File: src/rtl/dmem_pkg.sv
// Shared types and constants for the dmem scheduler and its arbiter.
package dmem_pkg;

    // Scheduler sequencing states
    typedef enum logic [2:0] {
        IDLE   = 3'd0,
        ACCESS = 3'd1,
        RESP   = 3'd2,
        WRITE  = 3'd3,
        DONE   = 3'd4
    } state_t;

    // dmem memop encodings (stores reuse B/H/W)
    localparam logic [2:0] MEMOP_B  = 3'b000;
    localparam logic [2:0] MEMOP_H  = 3'b001;
    localparam logic [2:0] MEMOP_W  = 3'b010;
    localparam logic [2:0] MEMOP_BU = 3'b100;
    localparam logic [2:0] MEMOP_HU = 3'b101;

    // Arbitration modes
    localparam int ARB_RR    = 0;
    localparam int ARB_FIXED = 1;

    // Port index to one-hot port vector
    function automatic logic [1:0] idx_to_onehot(input logic idx);
        return idx ? 2'b10 : 2'b01;
    endfunction

endpackage

File: src/rtl/dmem_sched_arb.sv
// Two-way request picker: round-robin on last winner, or fixed m0 priority.
module rr_arb2
    import dmem_pkg::*;
(
    input  logic [1:0] i_req,
    input  logic       i_last_winner,
    input  logic       i_mode,
    output logic [1:0] o_winner
);

    // Pick a one-hot winner; a tie goes to m0 in fixed mode, else to the port that did not win last
    always_comb begin
        o_winner = 2'b00;
        case (i_req)
            2'b01: o_winner = 2'b01;
            2'b10: o_winner = 2'b10;
            2'b11: begin
                if (i_mode) begin
                    o_winner = 2'b01;
                end else if (i_last_winner) begin
                    o_winner = 2'b01;
                end else begin
                    o_winner = 2'b10;
                end
            end
            default: o_winner = 2'b00;
        endcase
    end

endmodule

File: src/rtl/dmem_sched.sv
// Two-requester dmem scheduler: arbitrates, latches one transaction and
// sequences registered read/write strobes (stores: old-word read, then write).
module dmem_sched
    import dmem_pkg::*;
#(
    parameter int ARB_MODE = 0,
    parameter int ADDR_W   = 32
) (
    input  logic              clock,
    input  logic              reset,
    input  logic              m0_req,
    input  logic              m0_we,
    input  logic [ADDR_W-1:0] m0_addr,
    input  logic [31:0]       m0_wdata,
    input  logic [2:0]        m0_memop,
    output logic              m0_gnt,
    output logic              m0_rvalid,
    output logic [31:0]       m0_rdata,
    output logic              m0_wack,
    input  logic              m1_req,
    input  logic              m1_we,
    input  logic [ADDR_W-1:0] m1_addr,
    input  logic [31:0]       m1_wdata,
    input  logic [2:0]        m1_memop,
    output logic              m1_gnt,
    output logic              m1_rvalid,
    output logic [31:0]       m1_rdata,
    output logic              m1_wack,
    output logic              busy,
    output logic [ADDR_W-1:0] dmem_addr,
    output logic [31:0]       dmem_datain,
    output logic [2:0]        dmem_memop,
    output logic              dmem_we,
    output logic              dmem_rdclk,
    output logic              dmem_wrclk,
    input  logic [31:0]       dmem_dataout
);

    localparam logic L_MODE = (ARB_MODE == ARB_FIXED) ? 1'b1 : 1'b0;

    state_t            r_state;
    logic [1:0]        r_gnt;
    logic [1:0]        r_rvalid;
    logic [1:0]        r_wack;
    logic [31:0]       r_rdata0;
    logic [31:0]       r_rdata1;
    logic              r_busy;
    logic [ADDR_W-1:0] r_addr;
    logic [31:0]       r_datain;
    logic [2:0]        r_memop;
    logic              r_we;
    logic              r_rdclk;
    logic              r_wrclk;
    logic              r_last_winner;
    logic              r_winner;

    logic [1:0]        w_win;
    logic              w_sel_hi;
    logic              w_sel_we;
    logic [ADDR_W-1:0] w_sel_addr;
    logic [31:0]       w_sel_wdata;
    logic [2:0]        w_sel_memop;

    rr_arb2 u_arb (
        .i_req         ({m1_req, m0_req}),
        .i_last_winner (r_last_winner),
        .i_mode        (L_MODE),
        .o_winner      (w_win)
    );

    assign w_sel_hi    = w_win[1];
    assign w_sel_we    = w_sel_hi ? m1_we    : m0_we;
    assign w_sel_addr  = w_sel_hi ? m1_addr  : m0_addr;
    assign w_sel_wdata = w_sel_hi ? m1_wdata : m0_wdata;
    assign w_sel_memop = w_sel_hi ? m1_memop : m0_memop;

    // Sequencing FSM with all outputs registered; pulses default low each cycle
    always_ff @(posedge clock or negedge reset) begin
        if (!reset) begin
            r_state       <= IDLE;
            r_gnt         <= 2'b00;
            r_rvalid      <= 2'b00;
            r_wack        <= 2'b00;
            r_rdata0      <= 32'h0000_0000;
            r_rdata1      <= 32'h0000_0000;
            r_busy        <= 1'b0;
            r_addr        <= '0;
            r_datain      <= 32'h0000_0000;
            r_memop       <= 3'b000;
            r_we          <= 1'b0;
            r_rdclk       <= 1'b0;
            r_wrclk       <= 1'b0;
            r_last_winner <= 1'b1;
            r_winner      <= 1'b0;
        end else begin
            r_gnt    <= 2'b00;
            r_rvalid <= 2'b00;
            r_wack   <= 2'b00;
            case (r_state)
                IDLE: begin
                    if (w_win != 2'b00) begin
                        r_winner      <= w_sel_hi;
                        r_last_winner <= w_sel_hi;
                        r_addr        <= w_sel_addr;
                        r_datain      <= w_sel_wdata;
                        r_memop       <= w_sel_memop;
                        r_we          <= w_sel_we;
                        r_gnt         <= w_win;
                        r_rdclk       <= 1'b1;
                        r_wrclk       <= 1'b0;
                        r_busy        <= 1'b1;
                        r_state       <= ACCESS;
                    end else begin
                        r_rdclk <= 1'b0;
                        r_wrclk <= 1'b0;
                        r_busy  <= 1'b0;
                    end
                end
                ACCESS: begin
                    r_rdclk <= 1'b0;
                    if (r_we) begin
                        // Old word has been read; now strobe the merged write
                        r_wrclk <= 1'b1;
                        r_state <= WRITE;
                    end else begin
                        r_rvalid <= idx_to_onehot(r_winner);
                        if (r_winner) begin
                            r_rdata1 <= dmem_dataout;
                        end else begin
                            r_rdata0 <= dmem_dataout;
                        end
                        r_state <= RESP;
                    end
                end
                RESP: begin
                    r_busy  <= 1'b0;
                    r_we    <= 1'b0;
                    r_state <= IDLE;
                end
                WRITE: begin
                    r_wrclk <= 1'b0;
                    r_wack  <= idx_to_onehot(r_winner);
                    r_state <= DONE;
                end
                DONE: begin
                    r_busy  <= 1'b0;
                    r_we    <= 1'b0;
                    r_state <= IDLE;
                end
                default: begin
                    r_rdclk <= 1'b0;
                    r_wrclk <= 1'b0;
                    r_busy  <= 1'b0;
                    r_we    <= 1'b0;
                    r_state <= IDLE;
                end
            endcase
        end
    end

    assign m0_gnt      = r_gnt[0];
    assign m1_gnt      = r_gnt[1];
    assign m0_rvalid   = r_rvalid[0];
    assign m1_rvalid   = r_rvalid[1];
    assign m0_wack     = r_wack[0];
    assign m1_wack     = r_wack[1];
    assign m0_rdata    = r_rdata0;
    assign m1_rdata    = r_rdata1;
    assign busy        = r_busy;
    assign dmem_addr   = r_addr;
    assign dmem_datain = r_datain;
    assign dmem_memop  = r_memop;
    assign dmem_we     = r_we;
    assign dmem_rdclk  = r_rdclk;
    assign dmem_wrclk  = r_wrclk;

endmodule

File: config.mk
export PLATFORM = asap7
export DESIGN_NAME = dmem_sched
export DESIGN_NICKNAME = d
export VERILOG_FILES = /design/src/rtl/dmem_pkg.sv /design/src/rtl/dmem_sched_arb.sv /design/src/rtl/dmem_sched.sv
export SDC_FILE = /design/constraint.sdc
export NUM_CORES = 1
export LEC_CHECK = 0
export BUFFER_PORTS_ARGS = -buffer_cell BUFx2_ASAP7_75t_R
export CAP_MARGIN = 25
export CORE_UTILIZATION = 30
export CORNER = BC
export CTS_CLUSTER_DIAMETER = 10
export CTS_CLUSTER_SIZE = 30
export DETAILED_ROUTE_END_ITERATION = 10
export GPL_ROUTABILITY_DRIVEN = 0
export PLACE_DENSITY_LB_ADDON = 0.12
export SLEW_MARGIN = 15
export SYNTH_ARGS = -nofsm -noshare
export SYNTH_HDL_FRONTEND = slang
export SYNTH_SLANG_ARGS = --single-unit
File: constraint.sdc
# times in ps, capacitances in fF
create_clock -name clock -period 200 [get_ports clock]
set_input_delay 10 -clock clock [delete_from_list [all_inputs] [get_ports clock]]
set_output_delay 10 -clock clock [all_outputs]
set_load 2 [all_outputs]
Word-level counts from Yosys, hierarchy flattened
Cells that the tools add are included.

cells by class
  eq/ne operators = 9
  multiplexer cells = 22
  bitwise gates (word level) = 4
  reductions and logical operators = 10

operator list
  operator                                        number
  2-to-1 mux 32 bit                               2
  2-to-1 mux 2 bit                                7
  one-hot mux 3 bit (3 select lines)              1
  one-hot mux 1 bit (2 select lines)              4
  == test 3 x 2 -> 1 bit (second input constant)  2
  2-to-1 mux 3 bit                                2
  one-hot mux 2 bit (3 select lines)              1
  AND reduction 2 bit                             3
  AND reduction 3 bit                             2
  2-to-1 mux 1 bit                                5
  == test 2 bit (second input constant)           2
  != test 2 bit (second input constant)           2
  inverter 1 bit                                  4
  OR reduction 2 bit                              2
  == test 3 x 1 -> 1 bit (second input constant)  1
  == test 3 bit (second input constant)           1
  logical NOT 3 bit                               1
  OR reduction 3 bit                              1
  == test 2 x 1 -> 1 bit (second input constant)  1
  nonzero test 2 bit                              1

storage, ports and cells
  flip-flop bits (word level) = 146
  bits of input ports = 172
  output and inout port bits = 141
  word-level logic and storage cells = 60

Depth between registers and ports, before layout
Gate-level depths: netlist of run 1.

  word-level depth = 5
  depth in mapped cells = 7
  depth with buffers taken out = 4

Cells and area by module
Synthesis of run 1 repeated with hierarchy kept, for this count alone.

second synthesis, totals
  cells, all modules = 770
  area total of the unflattened synthesis = 105.005 µm²

modules (own cells, without submodules)
  module      times used  cells each  area each (µm²)
  dmem_sched  1           766         104.655
  rr_arb2     1           4           0.350

Least setup slack after synthesis of run 1
Ideal clock, no wire load.

  kind = register -> register
  from = reg r_state[1]
  to = reg r_rdata0[13] (netlist: m0_rdata[13])
  library setup time = 14.6 ps
  data arrival time = 161.1 ps
  setup slack = 24.2 ps
  stages on the path, launching flop included = 6
  period minus slack after synthesis = 175.8 ps
  cell sequence = DFFASRHQNx1 -> NAND2x2 -> OR4x2 -> INVx3 -> BUFx3 -> AO21x2

between the ends
  longest elaborated chain between the ends = 2

RTL lines
  what                           line               source
  from (decl)                    dmem_sched.sv:41   state_t r_state;
  from (signal assigned)         dmem_sched.sv:80   r_state <= IDLE;
  from (signal assigned)         dmem_sched.sv:112  r_state <= ACCESS;
  from (signal assigned)         dmem_sched.sv:124  r_state <= WRITE;
  == test 3 x 1 -> 1 bit         dmem_sched.sv:99   case (r_state)
  AND reduction 3 bit (no line)  --
  to (signal assigned)           dmem_sched.sv:130  r_rdata0 <= dmem_dataout;
  to (decl)                      dmem_sched.sv:45   logic [31:0] r_rdata0;

No other way between the ends.
A chain may end at the register's enable or synchronous reset.

Worst setup path in the final report of run 1
  from = reg r_last_winner
  to = reg r_datain[25] (netlist: dmem_datain[25])

between the ends
  longest elaborated chain between the ends = 4

RTL lines
  what                                  line                  source
  from (decl)                           dmem_sched.sv:54      logic r_last_winner;
  from (signal assigned)                dmem_sched.sv:103     r_last_winner <= w_sel_hi;
  2-to-1 mux 2 bit *                    dmem_sched_arb.sv:20  end else if (i_last_winner) begin
  one-hot mux 2 bit (3 select lines) *  dmem_sched_arb.sv:14  case (i_req)
  nonzero test 2 bit                    dmem_sched.sv:101     if (w_win != 2'b00) begin
  AND reduction 2 bit (no line)         --
  to (signal assigned)                  dmem_sched.sv:105     r_datain <= w_sel_wdata;
  to (decl)                             dmem_sched.sv:49      logic [31:0] r_datain;

Mark *: on every way between the ends. The rest lies on a longest branch, timed or not.

==> qor.txt, run 1 <==
=================================================================================
Layout net count                                                             1765
Number of top-level design ports                                              313
CTS buffer count                                                               17
Prevailing post-synth register cell                                  DFFASRHQNx1_ASAP7_75t_R
Clock power frac                                                            0.156
HP Class                                                             input port to flop
Remaining max-slew budget at the tightest pin                               0.551
Final instance area                                                     171 sq um
Area Growth Syn to Fin                                                      57.7%
Drt wl/cell                                                               1.77 um
Number of DRC violations after detailed-routing iteration 0                   196
Worst-case clock skew                                                     4.28 ps
CTS H-tree lvls                                                                 4
Worst hold-check slack                                                    2.38 ps
Highest achievable clock rate                                            5050 MHz
Combined area of all synthesized cells                                  108 sq um
Pwr per Cell Area                                                    40900 mW/mm^2
Effective utilization at floorplan                                          0.302
Detailed-route via count                                                    10000
Vias in the first global route                                               9516
Routed M4 length                                                           337 um
Switching fraction of total power                                           0.355
Least-Margin Pin Slew                                                      144 ps
Routed M3 length                                                          1.40 mm
Setup Fix Bufs, Post-CTS                                                        0
Clock tree from TritonCTS                                                   built
DRC                                                                             0
Seq pwr share                                                               0.311
Post-Synthesis Mean Instance Area                                     0.139 sq um
Hold Fails Final Rpt                                                            0
Chain of cells forming the critical path                             BUFx6f > OA211x2 > AO21x1 > BUFx2 > OA21x2
Instance count after placement with tap cells included                       1342
Latest clock arrival within the worst-skew pair                             63 ps
Largest fanout on the critical path                                            51
CP Capture Type                                                              flop
Crit path arrival time                                                     254 ps
Internal cell power                                                     0.00451 W
#FFs+latches synth                                                            146
Final WL                                                                  3.09 mm
Outcome                                                              finished clean
Number of iterations in the first detailed-routing pass                         4
Remaining antenna violation count                                               0
RSZ-0062 raised after global routing                                          yes
First-pass GRT wire length                                                4.74 mm
Final Non-Filler Cells                                                       1746
Number of filler instances in the final layout                               1995
Maximum buffer depth of the clock tree                                          2
CP max stage cell                                                    DFFASRHQNx1_ASAP7_75t_R
Switching power                                                         0.00248 W
Fraction of power consumed by combinational cells                           0.533
Number of violations of the max-capacitance limit                               0
All-layer global routing usage                                             0.0846
Top cells by area, synth                                             DFFASRHQNx1_ASAP7_75t_R (51%), AO21x1_ASAP7_75t_R (9.3%), OA211x2_ASAP7_75t_R (7.3%)
Commonest cells post-synth                                           DFFASRHQNx1_ASAP7_75t_R (146), INVx1_ASAP7_75t_R (146), AO21x1_ASAP7_75t_R (115)
IR drop worst, VDD                                                        8.87 mV
Buffers plus inverters on the worst setup path                                  2
Share of flip-flops with an asynchronous set or reset                        1.00
Final setup viols                                                               0
Minimum setup slack after placement                                       17.0 ps
Yosys warning total                                                             1
Share of the clock period used by the worst path                            0.990
Library cell occupying the most area in the post-synthesis netlist   DFFASRHQNx1_ASAP7_75t_R
Critical Path Max Stage Delay                                               54 ps
Horizontal die dimension                                                  21.0 um
Share of layout cells above drive strength 1                                0.604
Crit path setup slack, layout                                             1.98 ps
Row count                                                                      70
Number of buffers added on ports                                              312
Crit-path leading delay family                                       compound AO/OA/AOI/OAI gates
M2 Routed Length                                                          1.20 mm
Post-route minimum period                                                  198 ps
Die Footprint                                                           441 sq um
Clock transition at path regs                                               13 ps
Crit path launch type                                                        flop
Leak                                                                      86.3 nW
Core box area                                                           358 sq um
Standard cell area after detailed placement                             139 sq um
Number of instances in the synthesized netlist                                782
Required time worst endpoint                                               256 ps
Slew Viols, Final                                                               0
Number of diodes                                                                0
Root buffer selected by CTS                                          BUFx4_ASAP7_75t_R
Overflow left after global routing                                              0
Die Ht                                                                    21.0 um
Fraction of post-synthesis cell area in the top cell type by area           0.511
Post-synthesis cell type count                                                 25
Clock sinks                                                                   146
Seq/Total Area, Yosys                                                       0.511
Maximum number of pins on one net before global-route repair                   69
Vias per cell                                                                5.75
DP HPWL                                                                   2.12 mm
Kind of critical path                                                flop to flop
=================================================================================
power groups by stage:
stage	sequential [W]	clock (W)	combinational [W]
after detailed placement	0.00220	0	0.00337
after global routing	0.00220	0.00115	0.00392
after CTS	0.00218	0.00111	0.00369
after global placement	0.00220	0	0.00336
final	0.00217	0.00109	0.00372
after floorplan	0.00216	0	0.00257
final timing paths:
check / to / cells past startpoint / slack, ps / start
max: dmem_datain[25] / 5 / 2 / r_last_winner
min: r_winner / 5 / 2 / m1_req
max reg2reg: dmem_datain[25] / 5 / 2 / r_last_winner
min reg2reg: busy / 1 / 39 / busy
max in group asynchronous: dmem_addr[9] / 7 / 113 / reset
min in group asynchronous: m1_rdata[7] / 6 / 5 / reset
layout by cell type, fill, tap and decap left out, types with 2 or more instances in the layout:
cell,instances
BUFx2_ASAP7_75t_R,685
INVx1_ASAP7_75t_R,146
DFFASRHQNx1_ASAP7_75t_R,146
TIEHIx1_ASAP7_75t_R,146
AO21x1_ASAP7_75t_R,115
NAND2x1_ASAP7_75t_R,70
OA21x2_ASAP7_75t_R,70
OA211x2_ASAP7_75t_R,68
AND2x2_ASAP7_75t_R,63
AO21x2_ASAP7_75t_R,20
BUFx10_ASAP7_75t_R,16
BUFx3_ASAP7_75t_R,13
BUFx6f_ASAP7_75t_R,10
INVx3_ASAP7_75t_R,5
AND3x1_ASAP7_75t_R,4
INVx4_ASAP7_75t_R,4
OAI21x1_ASAP7_75t_R,4
BUFx12_ASAP7_75t_R,3
INVx5_ASAP7_75t_R,3
OR4x2_ASAP7_75t_R,2
INVx2_ASAP7_75t_R,2
OR2x2_ASAP7_75t_R,2
NOR2x1_ASAP7_75t_R,2
state kept, by name (all words and copies together), names as in the netlist, 2 cells and up:
signal       count
r_state          3
r_gnt            2
m0_rdata        32
r_wack           2
dmem_addr       32
dmem_datain     32
r_rvalid         2
m1_rdata        32
dmem_memop       3
logic make-up after synthesis:
logic type	share of synthesized area
DFF	0.511
other	0.000404
and+or+nand+nor	0.119
xor gates and xnor gates	0.00148
AOI/OAI and AO/OA	0.257
buffers and inverters	0.111
layer usage:
layer	up-vias	part of all wire	global-route usage
M5	0	0.047	0.0279
M7	-	0	0
M6	0	0	0
M2	5336	0.39	0.185
M3	552	0.45	0.163
M1	3983	-	-
M4	174	0.11	0.0410
worst reg2reg max path: cells and delay by family, from the launching register on:
family	cells	stage delay [ps]
AOI/OAI and AO/OA	3	98
buffers and inverters	2	39
DFF	1	54
final cells by class:
| type | instances | area, sq um | area share |
|---|---|---|---|
| sequential | 146 | 55.3 | 0.324 |
| timing repair buffer | 706 | 52.4 | 0.306 |
| multi-input combinational | 426 | 41.0 | 0.240 |
| inverter | 150 | 6.66 | 0.0390 |
| tie | 146 | 6.39 | 0.0374 |
| clock buffer | 22 | 4.21 | 0.0247 |
| tap | 140 | 4.08 | 0.0239 |
| clock inverter | 10 | 0.860 | 0.00503 |
stage by stage:
step | util | power [W] | setup TNS [ps]
after floorplan | - | 0.00473 | 0
after global placement | 0.387 | 0.00556 | 0
after detailed placement | 0.387 | 0.00557 | 0
after CTS | 0.458 | 0.00697 | 0
after global routing | 0.477 | 0.00726 | -0.0718
final | 0.477 | 0.00699 | 0
repair_timing:
| item | 4_1_cts | 5_1_grt |
|---|---|---|
| hold endpoints to repair | 283 | 32 |
| hold buffers | 278 | 94 |
| gates resized for setup | 0 | 1 |
| endpoints found under the setup margin | 0 | 5 |
Power figures use the tool's default switching activity.
==> run 2: changes to the inputs <==
PLACE_DENSITY = 0.61   (was default)
PLACE_DENSITY_LB_ADDON = default   (was 0.12)
==> qor.txt, run 2 (synthesis gave the netlist of run 1 again) <==
=====================================================================================
Least-Margin Pin Slew                                                          112 ps   -32.0 ps
Outcome                                                                  finished clean
Multi-input combinational cell area                                        41.0 sq um   unchanged
RSZ-0062 raised after global routing                                               no
Number of violations of the max-capacitance limit                                   0   unchanged
Worst-case clock skew                                                         3.32 ps   -0.963 ps
Latest clock arrival within the worst-skew pair                                 62 ps   about the same
First-pass GRT wire length                                                    4.87 mm   +2.9%
Detailed-route via count                                                        10400   +3.7%
Standard cell area after detailed placement                                 140 sq um   +0.80%
Clock transition at path regs                                                   12 ps   about the same
Crit path arrival time                                                         253 ps   about the same
CTS H-tree lvls                                                                     4   unchanged
Post-route minimum period                                                      197 ps   -1.14 ps
Layout net count                                                                 1775   +0.57%
Capture point of the worst path                                          dmem_addr[31]
Critical path startpoint                                                 r_last_winner
Maximum buffer depth of the clock tree                                              2   unchanged
Area Growth Syn to Fin                                                          58.7%
Total Neg Setup Slack                                                            0 ps   unchanged
Number of iterations in the first detailed-routing pass                             4   unchanged
Vias in the first global route                                                   9715   +2.1%
Largest fanout on the critical path                                                50   -2.0%
Kind of critical path                                                    flop to flop
Worst Reg-to-Reg Cells                                                              5   unchanged
Die Footprint                                                               441 sq um   unchanged
Number of buffers added on ports                                                  312   unchanged
Final instance area                                                         172 sq um   +0.64%
Remaining max-slew budget at the tightest pin                                   0.651   +0.100
Maximum number of pins on one net before global-route repair                       51   -26%
Number of diodes                                                                    0   unchanged
Drt wl/cell                                                                   1.84 um   +4.2%
Number of filler instances in the final layout                                   1812   -9.2%
Sequential cell area in the final layout                                   55.3 sq um   unchanged
Root buffer selected by CTS                                              BUFx4_ASAP7_75t_R
Worst hold-check slack                                                        1.58 ps   -0.803 ps
Pwr per Cell Area                                                        41000 mW/mm^2   +0.35%
Effective utilization at floorplan                                              0.302   unchanged
HP Class                                                                 input port to async pin
Setup slack of the worst register-to-register path                               3 ps   about the same
Row count                                                                          70   unchanged
Number of top-level design ports                                                  313   unchanged
Remaining antenna violation count                                                   0   unchanged
Number of instances resized during post-cts repair                                  0   unchanged
End of the worst register-to-register path                               dmem_addr[31]
Leak                                                                          87.5 nW   +1.5%
Share of the clock period used by the worst path                                0.984   -0.00571
Final setup viols                                                                   0   unchanged
Required time worst endpoint                                                   256 ps   about the same
DRC                                                                                 0   unchanged
Horizontal die dimension                                                      21.0 um   unchanged
IR drop worst, VDD                                                            10.5 mV   +18%
CTS buffer count                                                                   17   unchanged
Clock sinks                                                                       146   unchanged
Number of DRC violations after detailed-routing iteration 0                       161   -18%
Vias per cell                                                                    5.93   +3.1%
CP Capture Type                                                                  flop
Share of layout cells above drive strength 1                                    0.606   +0.00245
Most frequent standard cell in the layout excluding fill and tap cells   BUFx2_ASAP7_75t_R
Highest achievable clock rate                                                5080 MHz   +0.58%
Most frequent cells in the layout                                        BUFx2_ASAP7_75t_R (685), INVx1_ASAP7_75t_R (146), DFFASRHQNx1_ASAP7_75t_R (146), TIEHIx1_ASAP7_75t_R (146), AO21x1_ASAP7_75t_R (115)
Clock tree from TritonCTS                                                       built
Overflow left after global routing                                                  0   unchanged
Hold Fails Final Rpt                                                                0   unchanged
Slew Viols, Final                                                                   0   unchanged
Die Ht                                                                        21.0 um   unchanged
Startpoint of the worst register-to-register path                        r_last_winner
DP HPWL                                                                       2.22 mm   +4.6%
All-layer global routing usage                                                 0.0872   +0.00260
Final WL                                                                      3.24 mm   +4.8%
Core box area                                                               358 sq um   unchanged
Crit path launch type                                                            flop
=====================================================================================
==> run 2: area by class of cell <==
cell class / count / area share
Sequential cell: 146 / 0.322
Timing Repair Buffer: 716 / 0.311
Multi-Input combinational cell: 426 / 0.238
Inverter: 150 / 0.0387
Tie cell: 146 / 0.0371
Clock buffer: 22 / 0.0245
Tap cell: 140 / 0.0237
Clock inverter: 10 / 0.00500
==> run 2: worst min path at each step <==
| stage | start | to | slack, ps | cells after the start |
|---|---|---|---|---|
| 3_3_place_gp | reset | m1_rdata[7] | 25 | 1 |
| 4_1_cts | m0_addr[8] | dmem_addr[8] | -27 | 3 |
| 5_1_grt | reset | m1_rdata[9] | 2 | 5 |
| 3_5_place_dp | reset | m0_rdata[4] | 25 | 1 |
| 6_report | reset | m0_rdata[5] | 2 | 5 |
| 2_1_floorplan | reset | r_last_winner | -16 | 0 |
==> run 2: routing by layer <==
metal	track usage	wire, um	share of wire
M2	0.189	1140	0.35
M3	0.166	1490	0.46
M4	0.0483	488	0.15
M5	0.0267	114	0.035
M6	0	0	0
M7	0	0	0
==> run 2: power breakdown <==
group	internal [W]	switching (W)	total [W]	leakage, nW
clock	0.000614	0.000465	0.00108	4.62
sequential	0.00188	0.000294	0.00218	17.0
combinational	0.00204	0.00176	0.00380	65.9
total	0.00454	0.00252	0.00706	87.5
==> run 2: timing repair <==
| action | 4_1_cts | 5_1_grt |
|---|---|---|
| setup buffers | 0 | 0 |
| hold endpoints to repair | 219 | 35 |
| hold buffers | 280 | 92 |
==> run 2: metrics by stage <==
stage                     setup slack (ps)  total power [W]  instances  utilization
after floorplan                       24.2          0.00473        927            -
after global routing                  3.83          0.00732       1756        0.480
after CTS                             11.1          0.00701       1664        0.461
after detailed placement              16.5          0.00562       1352        0.390
final                                 3.13          0.00706       1756        0.480
after global placement                18.4          0.00560       1352        0.390
==> run 2: critical path: stages (launching register included) <==
cell                     delay (ps)
DFFASRHQNx1_ASAP7_75t_R          51
BUFx6f_ASAP7_75t_R               23
OA211x2_ASAP7_75t_R              38
AO21x1_ASAP7_75t_R               17
BUFx2_ASAP7_75t_R                14
OA21x2_ASAP7_75t_R               16
==> run 3: changes to the inputs <==
CORE_UTILIZATION = 51   (was 30)
PLACE_DENSITY = 0.89   (was 0.61)
==> qor.txt, run 3 (synthesis gave the netlist of run 1 again) <==
=====================================================================================
Outcome                                                                  finished with violations
Failing checks                                                           setup timing
Worst hold-check slack                                                        2.98 ps   +1.40 ps
Horizontal die dimension                                                      16.6 um   -21%
Leak                                                                          86.0 nW   -1.8%
Switching fraction of total power                                               0.366   +0.00935
Core box area                                                               208 sq um   -42%
Least-Margin Pin Slew                                                          168 ps   +56.3 ps
Number of buffers added on ports                                                  312   unchanged
Remaining max-slew budget at the tightest pin                                   0.476   -0.176
Worst-case clock skew                                                         3.66 ps   +0.342 ps
Clock power frac                                                                0.151   -0.002
Crit path launch type                                                            flop
Root buffer selected by CTS                                              BUFx4_ASAP7_75t_R
Internal cell power                                                         0.00449 W   -1.0%
Clock tree from TritonCTS                                                       built
Post-route minimum period                                                      229 ps   +31.9 ps
Hold Fails Final Rpt                                                                0   unchanged
Post-route core utilization                                                     0.817   +0.337
Setup Fix Bufs, Post-CTS                                                            0   unchanged
Remaining antenna violation count                                                   0   unchanged
DRC                                                                                 0   unchanged
Highest achievable clock rate                                                4370 MHz   -14%
Most frequent standard cell in the layout excluding fill and tap cells   BUFx2_ASAP7_75t_R
Latest clock arrival within the worst-skew pair                                 61 ps   about the same
Final setup viols                                                                  66   +66
Share of the clock period used by the worst path                                 1.14   +0.160
HP Class                                                                 input port to async pin
Maximum buffer depth of the clock tree                                              2   unchanged
Die Footprint                                                               275 sq um   -38%
Number of violations of the max-capacitance limit                                   0   unchanged
All-layer global routing usage                                                  0.144   +0.0566
Number of iterations in the first detailed-routing pass                             4   unchanged
Pwr per Cell Area                                                        41700 mW/mm^2   +1.7%
Row count                                                                          53   -24%
Clock transition at path regs                                                   12 ps   about the same
Final WL                                                                      3.52 mm   +8.7%
DP HPWL                                                                       1.97 mm   -11%
Switching power                                                             0.00259 W   +3.1%
Routed M3 length                                                              1.81 mm   +21%
Crit path setup slack, layout                                                -28.8 ps   -31.9 ps
Number of diodes                                                                    0   unchanged
IR drop worst, VDD                                                            12.8 mV   +23%
Number of top-level design ports                                                  313   unchanged
Sequential cell area in the final layout                                   55.3 sq um   unchanged
Drt wl/cell                                                                   2.06 um   +12%
Vias per cell                                                                    6.46   +8.9%
Fraction of power consumed by combinational cells                               0.539   about the same
CP Capture Type                                                                  flop
Largest fanout on the critical path                                                70   +40%
Required time worst endpoint                                                   257 ps   about the same
Effective utilization at floorplan                                              0.521   +0.219
Layout net count                                                                 1759   -0.90%
Crit path arrival time                                                         285 ps   +32 ps
CTS H-tree lvls                                                                     4   unchanged
Most frequent cells in the layout                                        BUFx2_ASAP7_75t_R (681), INVx1_ASAP7_75t_R (146), DFFASRHQNx1_ASAP7_75t_R (146), TIEHIx1_ASAP7_75t_R (146), AO21x1_ASAP7_75t_R (115)
Total Neg Setup Slack                                                         -721 ps   -721 ps
Kind of critical path                                                    flop to flop
Slew Viols, Final                                                                   0   unchanged
Overflow left after global routing                                                  0   unchanged
First-pass GRT wire length                                                    5.16 mm   +6.0%
Multi-input combinational cell area                                        41.0 sq um   unchanged
Routed M4 length                                                               556 um   +14%
M2 Routed Length                                                               984 um   -14%
Area Growth Syn to Fin                                                          56.8%
Share of layout cells above drive strength 1                                    0.603   -0.00394
Number of DRC violations after detailed-routing iteration 0                       270   +68%
Die Ht                                                                        16.6 um   -21%
Vias in the first global route                                                  10000   +3.1%
Clock sinks                                                                       146   unchanged
Number of filler instances in the final layout                                    683   -62%
Maximum number of pins on one net before global-route repair                       71   +39%
Seq pwr share                                                                   0.310   +0.002
Detailed-route via count                                                        11000   +5.8%
CTS buffer count                                                                   17   unchanged
=====================================================================================
run 3: cell types whose count changed in the layout (fill, tap and decap cells not counted):
cell                      change
CKINVDCx5p33_ASAP7_75t_R      +2
BUFx6f_ASAP7_75t_R            -3
BUFx3_ASAP7_75t_R             -8
BUFx8_ASAP7_75t_R             +1
INVx3_ASAP7_75t_R             -2
BUFx2_ASAP7_75t_R             -4
INVx5_ASAP7_75t_R             -2
BUFx12_ASAP7_75t_R            -1
INVx4_ASAP7_75t_R             +1
run 3: final cells by class:
cell class,instances,area share
Tap cell,106,0.0182
Clock buffer,23,0.0249
Tie cell,146,0.0376
Sequential cell,146,0.326
Inverter,150,0.0391
Timing Repair Buffer,700,0.306
Multi-Input combinational cell,426,0.241
Clock inverter,9,0.00729
run 3: repair_timing:
item | CTS | global route
hold endpoints to repair | 175 | 33
hold buffers | 270 | 97
endpoints found under the setup margin | 0 | 0
gates resized for setup | 0 | 0
run 3: power by group through the flow:
stage	Clock (W)	Combinational [W]	Sequential, W
after floorplan	0	0.00257	0.00216
after global placement	0	0.00329	0.00220
after detailed placement	0	0.00334	0.00220
after CTS	0.00107	0.00365	0.00218
after global routing	0.00111	0.00395	0.00222
final	0.00107	0.00382	0.00220
run 3: worst paths after layout:
check                                 startpoint             end  slack [ps]  cells past startpoint
max in group asynchronous                  reset   r_last_winner         106                      5
worst min-delay path                       reset  dmem_datain[1]           3                      5
worst max register to register     r_last_winner         dmem_we         -29                      6
min in group clock              dmem_dataout[19]    m0_rdata[19]           4                      5
worst max-delay path               r_last_winner         dmem_we         -29                      6
worst min register to register              busy            busy          41                      1
run 3: critical path: stages (launching register included):
cell                     delay [ps]
DFFASRHQNx1_ASAP7_75t_R          49
BUFx6f_ASAP7_75t_R               23
OA211x2_ASAP7_75t_R              42
AO21x1_ASAP7_75t_R               17
BUFx2_ASAP7_75t_R                14
AO32x1_ASAP7_75t_R               20
BUFx2_ASAP7_75t_R                14
run 3: metal layers:
metal | GRT usage | vias up | share of wire
M1 | - | 3971 | -
M2 | 0.293 | 5717 | 0.28
M3 | 0.297 | 1143 | 0.51
M4 | 0.0699 | 186 | 0.16
M5 | 0.0454 | 2 | 0.047
M6 | 0 | 0 | 0
M7 | 0 | - | 0
run 3: stage by stage:
step	setup slack [ps]	area, sq um	total power, W	instances
final	-28.8	170	0.00709	1706
after global routing	-20.7	170	0.00727	1706
after CTS	10.8	163	0.00690	1609
after detailed placement	16.4	138	0.00554	1307
after global placement	21.1	138	0.00549	1307
after floorplan	24.2	115	0.00473	927
